$ cat src/rtl/timer_pkg.sv
// rtl/timer_pkg.sv - shared types, default offsets and byte-lane merge for the machine timer slave
package timer_pkg;

    typedef enum logic [1:0] {
        OKAY   = 2'b00,
        SLVERR = 2'b10
    } resp_e;

    typedef enum logic [1:0] {
        W_IDLE,
        W_HAVE_AW,
        W_HAVE_W,
        W_RESP
    } wstate_e;

    typedef enum logic {
        R_IDLE,
        R_DATA
    } rstate_e;

    typedef enum logic [1:0] {
        SEL_NONE,
        SEL_MTIME,
        SEL_MTIMECMP,
        SEL_MSIP
    } sel_e;

    localparam logic [15:0] DEFAULT_MTIMECMP_OFFSET = 16'h4000;
    localparam logic [15:0] DEFAULT_MTIME_OFFSET    = 16'hBFF8;
    localparam logic [15:0] MSIP_OFFSET             = 16'h0000;

    function automatic logic [63:0] strb_merge(input logic [63:0] old_val,
                                               input logic [63:0] new_val,
                                               input logic [7:0]  strb);
        logic [63:0] res;
        for (int i = 0; i < 8; i++) begin
            res[i*8 +: 8] = strb[i] ? new_val[i*8 +: 8] : old_val[i*8 +: 8];
        end
        return res;
    endfunction

endpackage

$ cat src/rtl/axi_lite_timer_slave_if.sv
// rtl/axi_lite_timer_slave_if.sv - AXI4-Lite bus bundle between the core MMIO master and the timer slave
interface axi_lite_timer_slave_if #(
    parameter int ADDR_WIDTH = 64
);
    logic [ADDR_WIDTH-1:0] awaddr;
    logic                  awvalid;
    logic                  awready;
    logic [63:0]           wdata;
    logic [7:0]            wstrb;
    logic                  wvalid;
    logic                  wready;
    logic [1:0]            bresp;
    logic                  bvalid;
    logic                  bready;
    logic [ADDR_WIDTH-1:0] araddr;
    logic                  arvalid;
    logic                  arready;
    logic [63:0]           rdata;
    logic [1:0]            rresp;
    logic                  rvalid;
    logic                  rready;

    modport master (
        output awaddr, awvalid, wdata, wstrb, wvalid, bready, araddr, arvalid, rready,
        input  awready, wready, bresp, bvalid, arready, rdata, rresp, rvalid
    );

    modport slave (
        input  awaddr, awvalid, wdata, wstrb, wvalid, bready, araddr, arvalid, rready,
        output awready, wready, bresp, bvalid, arready, rdata, rresp, rvalid
    );
endinterface

$ cat src/rtl/timer_counter.sv
// rtl/timer_counter.sv - prescaled mtime counter, mtimecmp register and registered timer interrupt
module timer_counter #(
    parameter int TICK_DIV = 1
) (
    input  logic        clk,
    input  logic        rst,
    input  logic        mtime_we,
    input  logic        mtimecmp_we,
    input  logic [63:0] wdata,
    output logic [63:0] mtime,
    output logic [63:0] mtimecmp,
    output logic        time_int
);
    localparam int            PW   = (TICK_DIV > 1) ? $clog2(TICK_DIV) : 1;
    localparam logic [PW-1:0] LAST = PW'(TICK_DIV - 1);

    logic [PW-1:0] prescaler;
    logic          tick;
    logic [63:0]   mtime_next;
    logic [63:0]   mtimecmp_next;

    assign tick = (prescaler == LAST);

    // A bus write to mtime overrides a coinciding tick; the prescaler keeps its phase.
    always_comb begin
        mtime_next = tick ? mtime + 64'd1 : mtime;
        if (mtime_we) begin
            mtime_next = wdata;
        end
        mtimecmp_next = mtimecmp_we ? wdata : mtimecmp;
    end

    always_ff @(posedge clk) begin
        if (rst) begin
            prescaler <= '0;
            mtime     <= '0;
            mtimecmp  <= '1;
            time_int  <= 1'b0;
        end else begin
            prescaler <= tick ? '0 : prescaler + PW'(1);
            mtime     <= mtime_next;
            mtimecmp  <= mtimecmp_next;
            time_int  <= (mtime_next >= mtimecmp_next);
        end
    end
endmodule

$ cat src/rtl/axi_lite_timer_slave.sv
// rtl/axi_lite_timer_slave.sv - AXI4-Lite slave exposing mtime/mtimecmp and time_int; TIMER_MSIP_EN adds msip/soft_int
module axi_lite_timer_slave
    import timer_pkg::*;
#(
    parameter int          ADDR_WIDTH      = 64,
    parameter int          DATA_WIDTH      = 64,
    parameter logic [15:0] MTIMECMP_OFFSET = DEFAULT_MTIMECMP_OFFSET,
    parameter logic [15:0] MTIME_OFFSET    = DEFAULT_MTIME_OFFSET,
    parameter int          TICK_DIV        = 1
) (
    input  logic                   clk,
    input  logic                   rst,
    axi_lite_timer_slave_if.slave  s,
`ifdef TIMER_MSIP_EN
    output logic                   soft_int,
`endif
    output logic                   time_int
);
    wstate_e               wstate, wstate_next;
    rstate_e               rstate, rstate_next;
    logic [12:0]           aw_off_q;
    logic [DATA_WIDTH-1:0] wdata_q;
    logic [7:0]            wstrb_q;
    resp_e                 bresp_q, rresp_q;
    logic [63:0]           rdata_q;
    logic                  aw_hs, w_hs, ar_hs, commit;
    logic [12:0]           wr_off;
    logic [63:0]           wr_data, wr_old, wr_merged, rd_val;
    logic [7:0]            wr_strb;
    sel_e                  wr_sel, rd_sel;
    logic [63:0]           mtime, mtimecmp, msip_word;
    logic                  unused_addr_bits;

    function automatic sel_e decode(input logic [12:0] off);
        if (off == MTIME_OFFSET[15:3])    return SEL_MTIME;
        if (off == MTIMECMP_OFFSET[15:3]) return SEL_MTIMECMP;
`ifdef TIMER_MSIP_EN
        if (off == MSIP_OFFSET[15:3])     return SEL_MSIP;
`endif
        return SEL_NONE;
    endfunction

    assign unused_addr_bits = ^{s.awaddr[ADDR_WIDTH-1:16], s.awaddr[2:0],
                                s.araddr[ADDR_WIDTH-1:16], s.araddr[2:0]};

    assign s.awready = (wstate == W_IDLE) || (wstate == W_HAVE_W);
    assign s.wready  = (wstate == W_IDLE) || (wstate == W_HAVE_AW);
    assign s.bvalid  = (wstate == W_RESP);
    assign s.bresp   = bresp_q;
    assign s.arready = (rstate == R_IDLE);
    assign s.rvalid  = (rstate == R_DATA);
    assign s.rdata   = rdata_q;
    assign s.rresp   = rresp_q;

    assign aw_hs = s.awvalid && s.awready;
    assign w_hs  = s.wvalid && s.wready;
    assign ar_hs = s.arvalid && s.arready;

    // Whichever half arrives second is taken straight off the bus so the commit needs no extra cycle.
    assign wr_off  = (wstate == W_HAVE_AW) ? aw_off_q : s.awaddr[15:3];
    assign wr_data = (wstate == W_HAVE_W) ? wdata_q : s.wdata;
    assign wr_strb = (wstate == W_HAVE_W) ? wstrb_q : s.wstrb;
    assign wr_sel  = decode(wr_off);
    assign rd_sel  = decode(s.araddr[15:3]);

    always_comb begin
        wr_old = '0;
        rd_val = '0;
        case (wr_sel)
            SEL_MTIME:    wr_old = mtime;
            SEL_MTIMECMP: wr_old = mtimecmp;
            SEL_MSIP:     wr_old = msip_word;
            default:      wr_old = '0;
        endcase
        case (rd_sel)
            SEL_MTIME:    rd_val = mtime;
            SEL_MTIMECMP: rd_val = mtimecmp;
            SEL_MSIP:     rd_val = msip_word;
            default:      rd_val = '0;
        endcase
    end

    assign wr_merged = strb_merge(wr_old, wr_data, wr_strb);

    always_comb begin
        wstate_next = wstate;
        commit      = 1'b0;
        case (wstate)
            W_IDLE: begin
                if (aw_hs && w_hs) begin
                    commit      = 1'b1;
                    wstate_next = W_RESP;
                end else if (aw_hs) begin
                    wstate_next = W_HAVE_AW;
                end else if (w_hs) begin
                    wstate_next = W_HAVE_W;
                end
            end
            W_HAVE_AW: if (w_hs) begin
                commit      = 1'b1;
                wstate_next = W_RESP;
            end
            W_HAVE_W: if (aw_hs) begin
                commit      = 1'b1;
                wstate_next = W_RESP;
            end
            W_RESP: if (s.bready) wstate_next = W_IDLE;
            default: wstate_next = W_IDLE;
        endcase
    end

    always_comb begin
        rstate_next = rstate;
        case (rstate)
            R_IDLE:  if (ar_hs) rstate_next = R_DATA;
            R_DATA:  if (s.rready) rstate_next = R_IDLE;
            default: rstate_next = R_IDLE;
        endcase
    end

    always_ff @(posedge clk) begin
        if (rst) begin
            wstate <= W_IDLE;
            rstate <= R_IDLE;
        end else begin
            wstate <= wstate_next;
            rstate <= rstate_next;
        end
    end

    always_ff @(posedge clk) begin
        if (rst) begin
            aw_off_q <= '0;
            wdata_q  <= '0;
            wstrb_q  <= '0;
            bresp_q  <= OKAY;
            rresp_q  <= OKAY;
            rdata_q  <= '0;
        end else begin
            if (aw_hs) aw_off_q <= s.awaddr[15:3];
            if (w_hs) begin
                wdata_q <= s.wdata;
                wstrb_q <= s.wstrb;
            end
            if (commit) bresp_q <= (wr_sel == SEL_NONE) ? SLVERR : OKAY;
            if (ar_hs) begin
                rdata_q <= rd_val;
                rresp_q <= (rd_sel == SEL_NONE) ? SLVERR : OKAY;
            end
        end
    end

`ifdef TIMER_MSIP_EN
    logic msip_q;
    always_ff @(posedge clk) begin
        if (rst) begin
            msip_q <= 1'b0;
        end else if (commit && wr_sel == SEL_MSIP) begin
            msip_q <= wr_merged[0];
        end
    end
    assign msip_word = {63'b0, msip_q};
    assign soft_int  = msip_q;
`else
    assign msip_word = '0;
`endif

    timer_counter #(
        .TICK_DIV (TICK_DIV)
    ) u_counter (
        .clk         (clk),
        .rst         (rst),
        .mtime_we    (commit && wr_sel == SEL_MTIME),
        .mtimecmp_we (commit && wr_sel == SEL_MTIMECMP),
        .wdata       (wr_merged),
        .mtime       (mtime),
        .mtimecmp    (mtimecmp),
        .time_int    (time_int)
    );
endmodule

$ cat src/flat_wrapper.sv
// flat-port wrapper written by rule: the top's interface ports become plain ports
module axi_lite_timer_slave_flat import timer_pkg::*;
#(
    parameter int          ADDR_WIDTH      = 64,
    parameter int          DATA_WIDTH      = 64,
    parameter logic [15:0] MTIMECMP_OFFSET = DEFAULT_MTIMECMP_OFFSET,
    parameter logic [15:0] MTIME_OFFSET    = DEFAULT_MTIME_OFFSET,
    parameter int          TICK_DIV        = 1
)
  (clk, rst, time_int, s_awaddr, s_awvalid, s_wdata, s_wstrb, s_wvalid, s_bready, s_araddr, s_arvalid, s_rready, s_awready, s_wready, s_bresp, s_bvalid, s_arready, s_rdata, s_rresp, s_rvalid);
  axi_lite_timer_slave_if #(.ADDR_WIDTH(ADDR_WIDTH)) s_i ();
  input  logic clk;
  input  logic rst;
  output logic time_int;
  input wire logic [$bits(s_i.awaddr)-1:0] s_awaddr;
  input wire logic [$bits(s_i.awvalid)-1:0] s_awvalid;
  input wire logic [$bits(s_i.wdata)-1:0] s_wdata;
  input wire logic [$bits(s_i.wstrb)-1:0] s_wstrb;
  input wire logic [$bits(s_i.wvalid)-1:0] s_wvalid;
  input wire logic [$bits(s_i.bready)-1:0] s_bready;
  input wire logic [$bits(s_i.araddr)-1:0] s_araddr;
  input wire logic [$bits(s_i.arvalid)-1:0] s_arvalid;
  input wire logic [$bits(s_i.rready)-1:0] s_rready;
  output wire logic [$bits(s_i.awready)-1:0] s_awready;
  output wire logic [$bits(s_i.wready)-1:0] s_wready;
  output wire logic [$bits(s_i.bresp)-1:0] s_bresp;
  output wire logic [$bits(s_i.bvalid)-1:0] s_bvalid;
  output wire logic [$bits(s_i.arready)-1:0] s_arready;
  output wire logic [$bits(s_i.rdata)-1:0] s_rdata;
  output wire logic [$bits(s_i.rresp)-1:0] s_rresp;
  output wire logic [$bits(s_i.rvalid)-1:0] s_rvalid;
  assign s_i.awaddr = s_awaddr;
  assign s_i.awvalid = s_awvalid;
  assign s_i.wdata = s_wdata;
  assign s_i.wstrb = s_wstrb;
  assign s_i.wvalid = s_wvalid;
  assign s_i.bready = s_bready;
  assign s_i.araddr = s_araddr;
  assign s_i.arvalid = s_arvalid;
  assign s_i.rready = s_rready;
  assign s_awready = s_i.awready;
  assign s_wready = s_i.wready;
  assign s_bresp = s_i.bresp;
  assign s_bvalid = s_i.bvalid;
  assign s_arready = s_i.arready;
  assign s_rdata = s_i.rdata;
  assign s_rresp = s_i.rresp;
  assign s_rvalid = s_i.rvalid;
  axi_lite_timer_slave #(.ADDR_WIDTH(ADDR_WIDTH), .DATA_WIDTH(DATA_WIDTH), .MTIMECMP_OFFSET(MTIMECMP_OFFSET), .MTIME_OFFSET(MTIME_OFFSET), .TICK_DIV(TICK_DIV)) u_core (.clk(clk), .rst(rst), .s(s_i), .time_int(time_int));
endmodule
$ cat config.mk
export PLATFORM = asap7
export DESIGN_NAME = axi_lite_timer_slave_flat
export DESIGN_NICKNAME = d
export VERILOG_FILES = /design/src/rtl/timer_pkg.sv /design/src/rtl/axi_lite_timer_slave_if.sv /design/src/rtl/timer_counter.sv /design/src/rtl/axi_lite_timer_slave.sv /design/src/flat_wrapper.sv
export SDC_FILE = /design/constraint.sdc
export NUM_CORES = 1
export LEC_CHECK = 0
export ABC_CLOCK_PERIOD_IN_PS = 610
export BUFFER_PORTS_ARGS = -buffer_cell BUFx2_ASAP7_75t_R
export CAP_MARGIN = 20
export CORE_MARGIN = 1.5
export CORE_UTILIZATION = 56
export CORNER = TC
export DETAILED_ROUTE_END_ITERATION = 10
export PLACE_DENSITY = 0.79
export REMOVE_ABC_BUFFERS = 1
export SKIP_CTS_REPAIR_TIMING = 1
export SYNTH_ARGS = -nofsm -noshare
export SYNTH_HDL_FRONTEND = slang
export SYNTH_SLANG_ARGS = --single-unit
$ cat constraint.sdc
# times in ps, capacitances in fF
create_clock -name clk -period 610 [get_ports clk]
set_clock_uncertainty 5 [all_clocks]
set_input_delay 30.5 -clock clk [delete_from_list [all_inputs] [get_ports clk]]
set_output_delay 30.5 -clock clk [all_outputs]
set_load 1 [all_outputs]
==> results_dict.tcl, run 1 <==
set metrics [dict create \
    syn_inst 2145 \
    fp.coreArea_um2 481 \
    drtIter0Drc 597 \
    p_int_w 0.000938 \
    drive_gt1_share_pct 48.0 \
    critical_path_class "reg -> reg" \
    die_w_um 25.0 \
    gr-usage-all-layers_pct 13.0 \
    via_per_inst 8.67 \
    peakVddDrop_mv 4.28 \
    fillers 2429 \
    cts_inserted_buffers 18 \
    ios 281 \
    crit_path_start_kind "flip-flop" \
    start_util_pct 56.5 \
    routabilityCongestion 0.623 \
    p_switching_w 0.000342 \
    nets 2678 \
    synth_area_leaders "DFFHQNx1, NAND2x1, OA211x2" \
    drcViolationCount 0 \
    p_sw_share_pct 26.7 \
    synth_cell_type_count 43 \
    layout_common_cells "BUFx2, DFFHQNx1, NAND2x1" \
    synth_top_area_share_pct 30.5 \
    p_per_area_nw_per_um2 4140 \
    vias 22903 \
    grt_pass1_wl_mm 10.5 \
    end_kind "flip-flop" \
    worstMarginPinSlew_ps 319 \
    seq_area_um2 82.8 \
    cp.arrival_ps 667 \
    drv_slew 0 \
    fmax_mhz 1670 \
    status "finished clean" \
    yosysWarnings 1 \
    p_leak_nw 300 \
    portBuffers 176 \
    holdWs_ps 1.95 \
    fp.dieH_um 25.0 \
    grt_max_degree 132 \
    dp_hpwl_mm 5.03 \
    yosysSeqAreaShare_pct 30.5 \
    cts.path.max_buffers 3 \
    place_inst 2422 \
    hold_path_class "in -> reg" \
    utilization_pct 64.3 \
    maxCapViolCount 0 \
    cts_tree "done" \
    seqPwrFrac_pct 46.4 \
    ys_ff_latch 284 \
    finalHoldViolations 0 \
    rsz0062_at_grt "false" \
    drtPass1Iterations 5 \
    min_period_ps 600 \
    clockRootBuffer "BUFx8" \
    rows 81 \
    final_common_cell "BUFx2" \
    antenna_left 0 \
    fin_cells 2643 \
    setup_viol 0 \
    htreeDepth 1 \
    synthesis.area_um2 271 \
    wl_per_cell_um 2.72 \
    syn2layout_area_growth_pct 13.9 \
    die_area_um2 626 \
    worstSkewPairLatency_ps 91 \
    diodes 0 \
    cts.sinks 284 \
    grt-ovfl-total 0 \
    relSlewSlack_pct 0.353 \
    cp.required_ps 678 \
    p_comb_share_pct 18.9 \
    clk_pin_slew_ps 16 \
    multi_input_area_um2 169 \
    min_period_over_period_pct 98.3 \
    cp_max_fo 38 \
    drt-total-wl_mm 7.20 \
    postSynthAreaPerCell_um2 0.127 \
    synth_largest_area_cell "DFFHQNx1" \
    clockPowerShare_pct 34.8 \
    grt_pass1_vias 19266 \
]
-- stage by stage --
stage / setup TNS, ps / setup WS (ps) / cell area (µm²) / power, W
2_1_floorplan: -52039 / -485 / 258 / 0.000784
3_3_place_gp: 0 / 26.1 / 288 / 0.000825
3_5_place_dp: 0 / 19.7 / 288 / 0.000828
4_1_cts: 0 / 19.0 / 295 / 0.00126
5_1_grt: 0 / 0.872 / 309 / 0.00131
6_report: 0 / 10.3 / 309 / 0.00128
-- worst max-delay path: stages (launching register included) --
cell and delay (ps):
DFFHQNx1 57, INVx1 34, BUFx3 39, OA211x2 37
AOI21x1 20, BUFx10 39, OR3x1 39, OA211x2 38
OR3x1 30, OA21x2 23, XNOR2x2 30, AND5x1 37
AND4x1 37, AND4x1 38, AND5x1 43, AO221x2 23
-- flip-flops by register name, indices dropped and copies added (netlist names) --
register and cells:
u_core.u_counter.time_int 1, u_core.wstate 2, u_core.s.rdata 64, u_core.wdata_q 64, u_core.u_counter.mtimecmp 64, u_core.aw_off_q 13, u_core.s.bresp 1, u_core.s.rresp 1
u_core.wstrb_q 8, u_core.u_counter.prescaler 1, u_core.s.rvalid 1, u_core.u_counter.mtime 64
-- cell usage after synthesis --
cell / number
AO32x1: 3
NAND3x1: 3
AND2x2: 92
AND3x1: 39
OR5x1: 19
OR4x1: 69
NAND2x1: 214
AOI211x1: 11
AO221x1: 20
AO222x2: 2
BUFx6f: 3
OAI21x1: 36
AOI21x1: 22
OA22x2: 8
NOR2x1: 78
BUFx2: 171
AO221x2: 1
AO21x1: 106
AO31x2: 8
XOR2x2: 46
OAI22x1: 68
AND4x1: 36
AO211x2: 7
OR3x1: 85
OR4x2: 2
AO33x2: 2
DFFHQNx1: 284
NOR3x1: 6
OA33x2: 29
OA31x2: 22
BUFx3: 4
AOI22x1: 9
OR2x2: 53
TIELOx1: 1
OA211x2: 156
XNOR2x2: 43
AO22x1: 21
OA21x2: 175
AOI221x1: 2
AO21x2: 1
AND5x1: 5
MAJx2: 29
INVx1: 154
-- cells by family (layout without fill, tap and decap cells) --
kind of cell	Yosys count	in the layout	synth area share [%]
and+or+nand+nor	701	701	23.7
other	1	3	0.0161
DFF	284	284	30.5
adders and majority gates	29	29	1.40
AOI/OAI and AO/OA	709	709	31.8
xor gates and xnor gates	89	89	5.26
buffers and inverters	332	666	7.36
-- area by class of cell --
cell class                      count  area share (%)
Sequential cell                   284            26.8
Tap cell                          162            1.53
Tie cell                            3          0.0424
Timing Repair Buffer              482            12.5
Multi-Input combinational cell   1528            54.6
Clock inverter                      2           0.156
Inverter                          154            2.19
Clock buffer                       28            2.24
-- power by group through the flow --
stage / sequential (W) / combinational (W) / clock, W
floorplan: 0.000613 / 0.000172 / 0
global placement: 0.000611 / 0.000214 / 0
detailed placement: 0.000612 / 0.000216 / 0
CTS: 0.000595 / 0.000217 / 0.000446
global route: 0.000594 / 0.000251 / 0.000461
finish: 0.000594 / 0.000242 / 0.000446
-- worst paths after layout --
check | start | to | slack (ps) | cells past startpoint
setup / recovery | u_core.wstate[1]$_SDFFE_PP0P_ | u_core.u_counter.time_int$_SDFF_PP0_ | 10 | 15
hold / removal | s_wvalid | u_core.wstate[1]$_SDFFE_PP0P_ | 2 | 5
setup reg to reg | u_core.wstate[1]$_SDFFE_PP0P_ | u_core.u_counter.time_int$_SDFF_PP0_ | 10 | 15
hold reg to reg | u_core.u_counter.mtimecmp[46]$_SDFF_PP1_ | u_core.s.rdata[46]$_SDFFE_PP0P_ | 63 | 2
-- routing by layer --
layer / track usage, % / routed length, µm
M5: 1.93 / 167
M7: 0 / 0
M6: 0 / 0
M3: 26.8 / 3540
M4: 3.32 / 989
M2: 30.8 / 2500
(Power assumes the default switching activity.)
==> inputs of run 2 (changes only) <==
==> constraint.sdc (replaced) <==
# times in ps, capacitances in fF
create_clock -name clk -period 610 [get_ports clk]
set_clock_uncertainty 5 [all_clocks]
set_input_delay 61 -clock clk [delete_from_list [all_inputs] [get_ports clk]]
set_output_delay 61 -clock clk [all_outputs]
set_load 1 [all_outputs]
==> run 2 against run 1 <==
Effect of this change: die area unchanged; maximum frequency up 0.10%; combinational power down 5%; sequential power about the same; register-to-register slack about the same; critical path type unchanged; critical path depth unchanged; wire length down 2.5%; cell count down 3.5%; worst setup slack better by 0.62 ps.
==> results_dict.tcl, run 2 (same netlist as run 1, synthesis figures left out) <==
set metrics [dict create \
    crit_top_cell "OA211x2" \
    drv_slew 0 \
    min_period_ps 599 \
    p_int_w 0.000949 \
    start_util_pct 56.5 \
    hold_path_class "in -> reg" \
    routabilityCongestion 0.632 \
    grt_pass1_vias 19647 \
    cts.path.max_buffers 3 \
    setup_viol 0 \
    finalHoldViolations 0 \
    vias 22243 \
    clockRootBuffer "BUFx8" \
    dp_hpwl_mm 5.10 \
    critical_path_class "reg -> reg" \
    rsz0062_at_grt "false" \
    p_per_area_nw_per_um2 4270 \
    portBuffers 176 \
    relSlewSlack_pct 16.6 \
    nets 2585 \
    die_area_um2 626 \
    grt-ovfl-total 0 \
    worstMarginPinSlew_ps 267 \
    fmax_mhz 1670 \
    cp_cell_sequence "INVx1, BUFx3, OA211x2, AOI21x1, BUFx6f, OR4x1, AO21x1, OA211x2, XOR2x2, OA211x2, AND4x1, AND4x1, AO31x2, AND5x1, AO221x2" \
    min_period_over_period_pct 98.2 \
    clk_pin_slew_ps 17 \
    final_area_um2 303 \
    p_switching_w 0.000346 \
    ios 281 \
    maxCapViolCount 0 \
    cp_max_fo 33 \
    status "finished clean" \
    drtPass1Iterations 4 \
    fp.coreArea_um2 481 \
    via_per_inst 8.72 \
    cp.required_ps 678 \
    die_w_um 25.0 \
    syn2layout_area_growth_pct 11.6 \
    path_delay_family "compound AO/OA/AOI/OAI gates" \
    end_kind "flip-flop" \
    clockPowerShare_pct 36.5 \
    drcViolationCount 0 \
    p_comb_share_pct 17.7 \
    p_leak_nw 295 \
    gr-usage-all-layers_pct 13.0 \
    htreeDepth 1 \
    drt-total-wl_mm 7.02 \
    cts.sinks 284 \
    crit_buf_inv 3 \
    grt_max_degree 87 \
    drive_gt1_share_pct 46.0 \
    final_common_cell "DFFHQNx1" \
    worstSkewPairLatency_ps 91 \
    p_sw_share_pct 26.7 \
    antenna_left 0 \
    rows 81 \
    setup_tns_ps 0 \
    peakVddDrop_mv 4.03 \
    seqPwrFrac_pct 45.8 \
    cts_inserted_buffers 18 \
    grt_pass1_wl_mm 10.5 \
    layout_common_cells "DFFHQNx1, BUFx2, NAND2x1" \
    diodes 0 \
    slowest_stage "DFFHQNx1" \
    fp.dieH_um 25.0 \
    drtIter0Drc 604 \
    cts_tree "done" \
    power.total_w 0.00130 \
    crit_path_start_kind "flip-flop" \
    cp.arrival_ps 667 \
    placed_cell_area_um2 289 \
    slowest_delay_ps 58 \
    wl_per_cell_um 2.75 \
]
[run 2: metal layers]
layer / wire length (µm) / vias up / share of wire (%) / track usage, %
M6: 4 / 0 / 0.057 / 0
M5: 188 / 2 / 2.7 / 2.29
M4: 979 / 178 / 14 / 3.14
M2: 2440 / 12034 / 35 / 30.5
M7: 0 / - / 0 / 0
M1: - / 8192 / - / -
M3: 3400 / 1837 / 48 / 26.9
[run 2: worst paths after layout]
| check | from | end | slack, ps | cells after the start |
|---|---|---|---|---|
| max | u_core.wstate[1]$_SDFFE_PP0P_ | u_core.u_counter.time_int$_SDFF_PP0_ | 11 | 15 |
| min | s_wdata[40] | u_core.wdata_q[40]$_SDFFE_PP0P_ | 3 | 2 |
| max reg2reg | u_core.wstate[1]$_SDFFE_PP0P_ | u_core.u_counter.time_int$_SDFF_PP0_ | 11 | 15 |
| min reg2reg | u_core.u_counter.mtimecmp[44]$_SDFF_PP1_ | u_core.s.rdata[44]$_SDFFE_PP0P_ | 66 | 2 |
[run 2: final cells by class]
| cell class | count | area [µm²] |
|---|---|---|
| Tap cell | 162 | 4.72 |
| Fill cell | 2461 | 178 |
| Inverter | 154 | 6.79 |
| Tie cell | 3 | 0.131 |
| Clock inverter | 6 | 0.671 |
| Multi-Input combinational cell | 1528 | 169 |
| Clock buffer | 25 | 7.22 |
| Sequential cell | 284 | 82.8 |
| Timing Repair Buffer | 389 | 31.9 |
[run 2: per-stage QoR]
| step | worst slack [ps] | std cells | util [%] | hold WS [ps] |
|---|---|---|---|---|
| floorplan | -485 | 1969 | - | 53.3 |
| global placement | 15.6 | 2434 | 60.1 | 69.1 |
| detailed placement | 9.96 | 2434 | 60.1 | 69.5 |
| CTS | 6.74 | 2465 | 61.7 | -5.78 |
| global route | 0.841 | 2551 | 63.0 | 0.369 |
| finish | 11.0 | 2551 | 63.0 | 2.71 |
[run 2: worst reg2reg max path, stage by stage, from the launching register on]
cell	delay [ps]
DFFHQNx1	58
INVx1	34
BUFx3	40
OA211x2	39
AOI21x1	22
BUFx6f	42
OR4x1	48
AO21x1	23
OA211x2	43
XOR2x2	36
OA211x2	30
AND4x1	31
AND4x1	38
AO31x2	26
AND5x1	42
AO221x2	25
[run 2: power by group through the flow]
stage / registers, W / logic (W) / clock network [W]
after CTS: 0.000594 / 0.000218 / 0.000472
final: 0.000593 / 0.000230 / 0.000472
after global routing: 0.000593 / 0.000239 / 0.000489
after floorplan: 0.000613 / 0.000172 / 0
after global placement: 0.000611 / 0.000215 / 0
after detailed placement: 0.000611 / 0.000217 / 0
==> inputs of run 3 (changes only) <==
- CORE_UTILIZATION: 56 -> 55
- PLACE_DENSITY: 0.79 -> 0.78
==> run 3 against run 2 <==
Effect of this change: maximum frequency about the same; utilization fell by 0.83 points; total power shrank 1.4%; register-to-register slack barely moved; global-route usage fell by 0.25 points; sequential share of layout area rose by 0.095 points; flip-flop and latch count stayed put; die area up 1.6%; largest power group unchanged; highest routed layer is now M5.
==> results_dict.tcl, run 3 (same netlist as run 1, synthesis figures left out) <==
set metrics [dict create \
    htreeDepth 1 \
    dp_hpwl_mm 5.05 \
    cts.path.max_buffers 3 \
    grt_max_degree 79 \
    min_period_over_period_pct 98.2 \
    rsz0062_at_grt "false" \
    antenna_left 0 \
    gr-usage-all-layers_pct 12.7 \
    fmax_mhz 1670 \
    vias 22118 \
    p_leak_nw 294 \
    portBuffers 176 \
    place_ws_ps 22.8 \
    start_util_pct 55.9 \
    wl_m2_mm 2.43 \
    drtIter0Drc 552 \
    setup_viol 0 \
    grt-ovfl-total 0 \
    holdWs_ps 2.91 \
    clockPowerShare_pct 35.6 \
    rows 81 \
    clk_pin_slew_ps 15 \
    cts.sinks 284 \
    clockRootBuffer "BUFx8" \
    slowest_delay_ps 60 \
    cp.required_ps 677 \
    p_comb_share_pct 17.9 \
    drtPass1Iterations 4 \
    seqPwrFrac_pct 46.5 \
    routabilityCongestion 0.625 \
    nets 2571 \
    maxCapViolCount 0 \
    worst_slack_ps 10.9 \
    end_kind "flip-flop" \
    drv_slew 0 \
    cts_inserted_buffers 18 \
    critical_path_class "reg -> reg" \
    min_period_ps 599 \
    p_switching_w 0.000336 \
    p_sw_share_pct 26.4 \
    cp.arrival_ps 666 \
    worstSkewPairLatency_ps 90 \
    peakVddDrop_mv 2.29 \
    routed-wl-m3_mm 3.44 \
    crit_path_start_kind "flip-flop" \
    die_w_um 25.2 \
    syn2layout_area_growth_pct 11.2 \
    crit_buf_inv 2 \
    grt_pass1_wl_mm 10.6 \
    cts_tree "done" \
    fillers 2428 \
    fp.coreArea_um2 485 \
    cp_max_fo 33 \
    layout_common_cells "DFFHQNx1, BUFx2, NAND2x1" \
    worstMarginPinSlew_ps 309 \
    slowest_stage "DFFHQNx1" \
    final_common_cell "DFFHQNx1" \
    fp.dieH_um 25.2 \
    wl_per_cell_um 2.78 \
    drive_gt1_share_pct 45.7 \
    hold_path_class "in -> reg" \
    grt_pass1_vias 19739 \
    relSlewSlack_pct 3.30 \
    crit_cells 14 \
    path_delay_family "simple AND/OR/NAND/NOR gates" \
    finalHoldViolations 0 \
    drt-total-wl_mm 7.05 \
    ios 281 \
    die_area_um2 636 \
    diodes 0 \
    wl_m4_um 951 \
    status "finished clean" \
    rr_worst_depth 14 \
    drcViolationCount 0 \
    p_per_area_nw_per_um2 4230 \
    cp_cell_sequence "BUFx6f, OR4x1, AO221x1, OR3x1, BUFx10, AND4x1, AOI211x1, XNOR2x2, OR3x1, OAI21x1, OR4x1, AO31x2, AND5x1, AO221x2" \
    via_per_inst 8.72 \
    whs_path_depth 2 \
    p_int_w 0.000940 \
]
[run 3: changes by cell type in the layout (fill, tap and decap cells not counted), moves of 3 or more]
cell    delta
INVx5      -4
BUFx3     -13
BUFx2      -3
BUFx6f     +3
BUFx10     +3
[run 3: stage by stage]
stage | power (W) | std cells | utilization (%) | cell area [µm²] | TNS, ps
after floorplan | 0.000784 | 1969 | - | 258 | -54617
after global routing | 0.00130 | 2536 | 62.2 | 302 | 0
after CTS | 0.00127 | 2458 | 61.0 | 296 | 0
after global placement | 0.000826 | 2428 | 59.5 | 289 | 0
final | 0.00128 | 2536 | 62.2 | 302 | 0
after detailed placement | 0.000829 | 2428 | 59.5 | 289 | 0
[run 3: path summary, 6_finish.rpt]
| kind | end | startpoint | slack (ps) |
|---|---|---|---|
| max | u_core.u_counter.time_int$_SDFF_PP0_ | u_core.wstate[0]$_SDFFE_PP0P_ | 11 |
| min | u_core.wdata_q[47]$_SDFFE_PP0P_ | s_wdata[47] | 3 |
| max reg2reg | u_core.u_counter.time_int$_SDFF_PP0_ | u_core.wstate[0]$_SDFFE_PP0P_ | 11 |
| min reg2reg | u_core.s.rdata[38]$_SDFFE_PP0P_ | u_core.u_counter.mtimecmp[38]$_SDFF_PP1_ | 67 |
[run 3: final cells by class]
cell class	count	area [µm²]	share of cell area (%)
flip-flops and latches	284	82.8	27.4
well taps	162	4.72	1.56
inverters	154	6.79	2.25
clock buffers	28	7.20	2.38
tie cells	3	0.131	0.0435
clock inverters	2	0.481	0.159
repair buffers	375	31.2	10.3
multi-input cells	1528	169	55.8
[run 3: power by group through the flow]
stage | Sequential [W] | Combinational, W | Clock [W]
final | 0.000594 | 0.000229 | 0.000454
after global routing | 0.000594 | 0.000239 | 0.000469
after CTS | 0.000595 | 0.000218 | 0.000454
after detailed placement | 0.000611 | 0.000217 | 0
after global placement | 0.000611 | 0.000215 | 0
after floorplan | 0.000613 | 0.000172 | 0
[run 3: routing by layer]
layer | vias to the layer above | part of all wire [%] | global-route usage [%]
M1 | 8163 | - | -
M2 | 12069 | 35 | 29.2
M3 | 1693 | 49 | 26.0
M4 | 193 | 13 | 3.80
M5 | 0 | 3.1 | 2.72
M6 | 0 | 0 | 0
M7 | - | 0 | 0
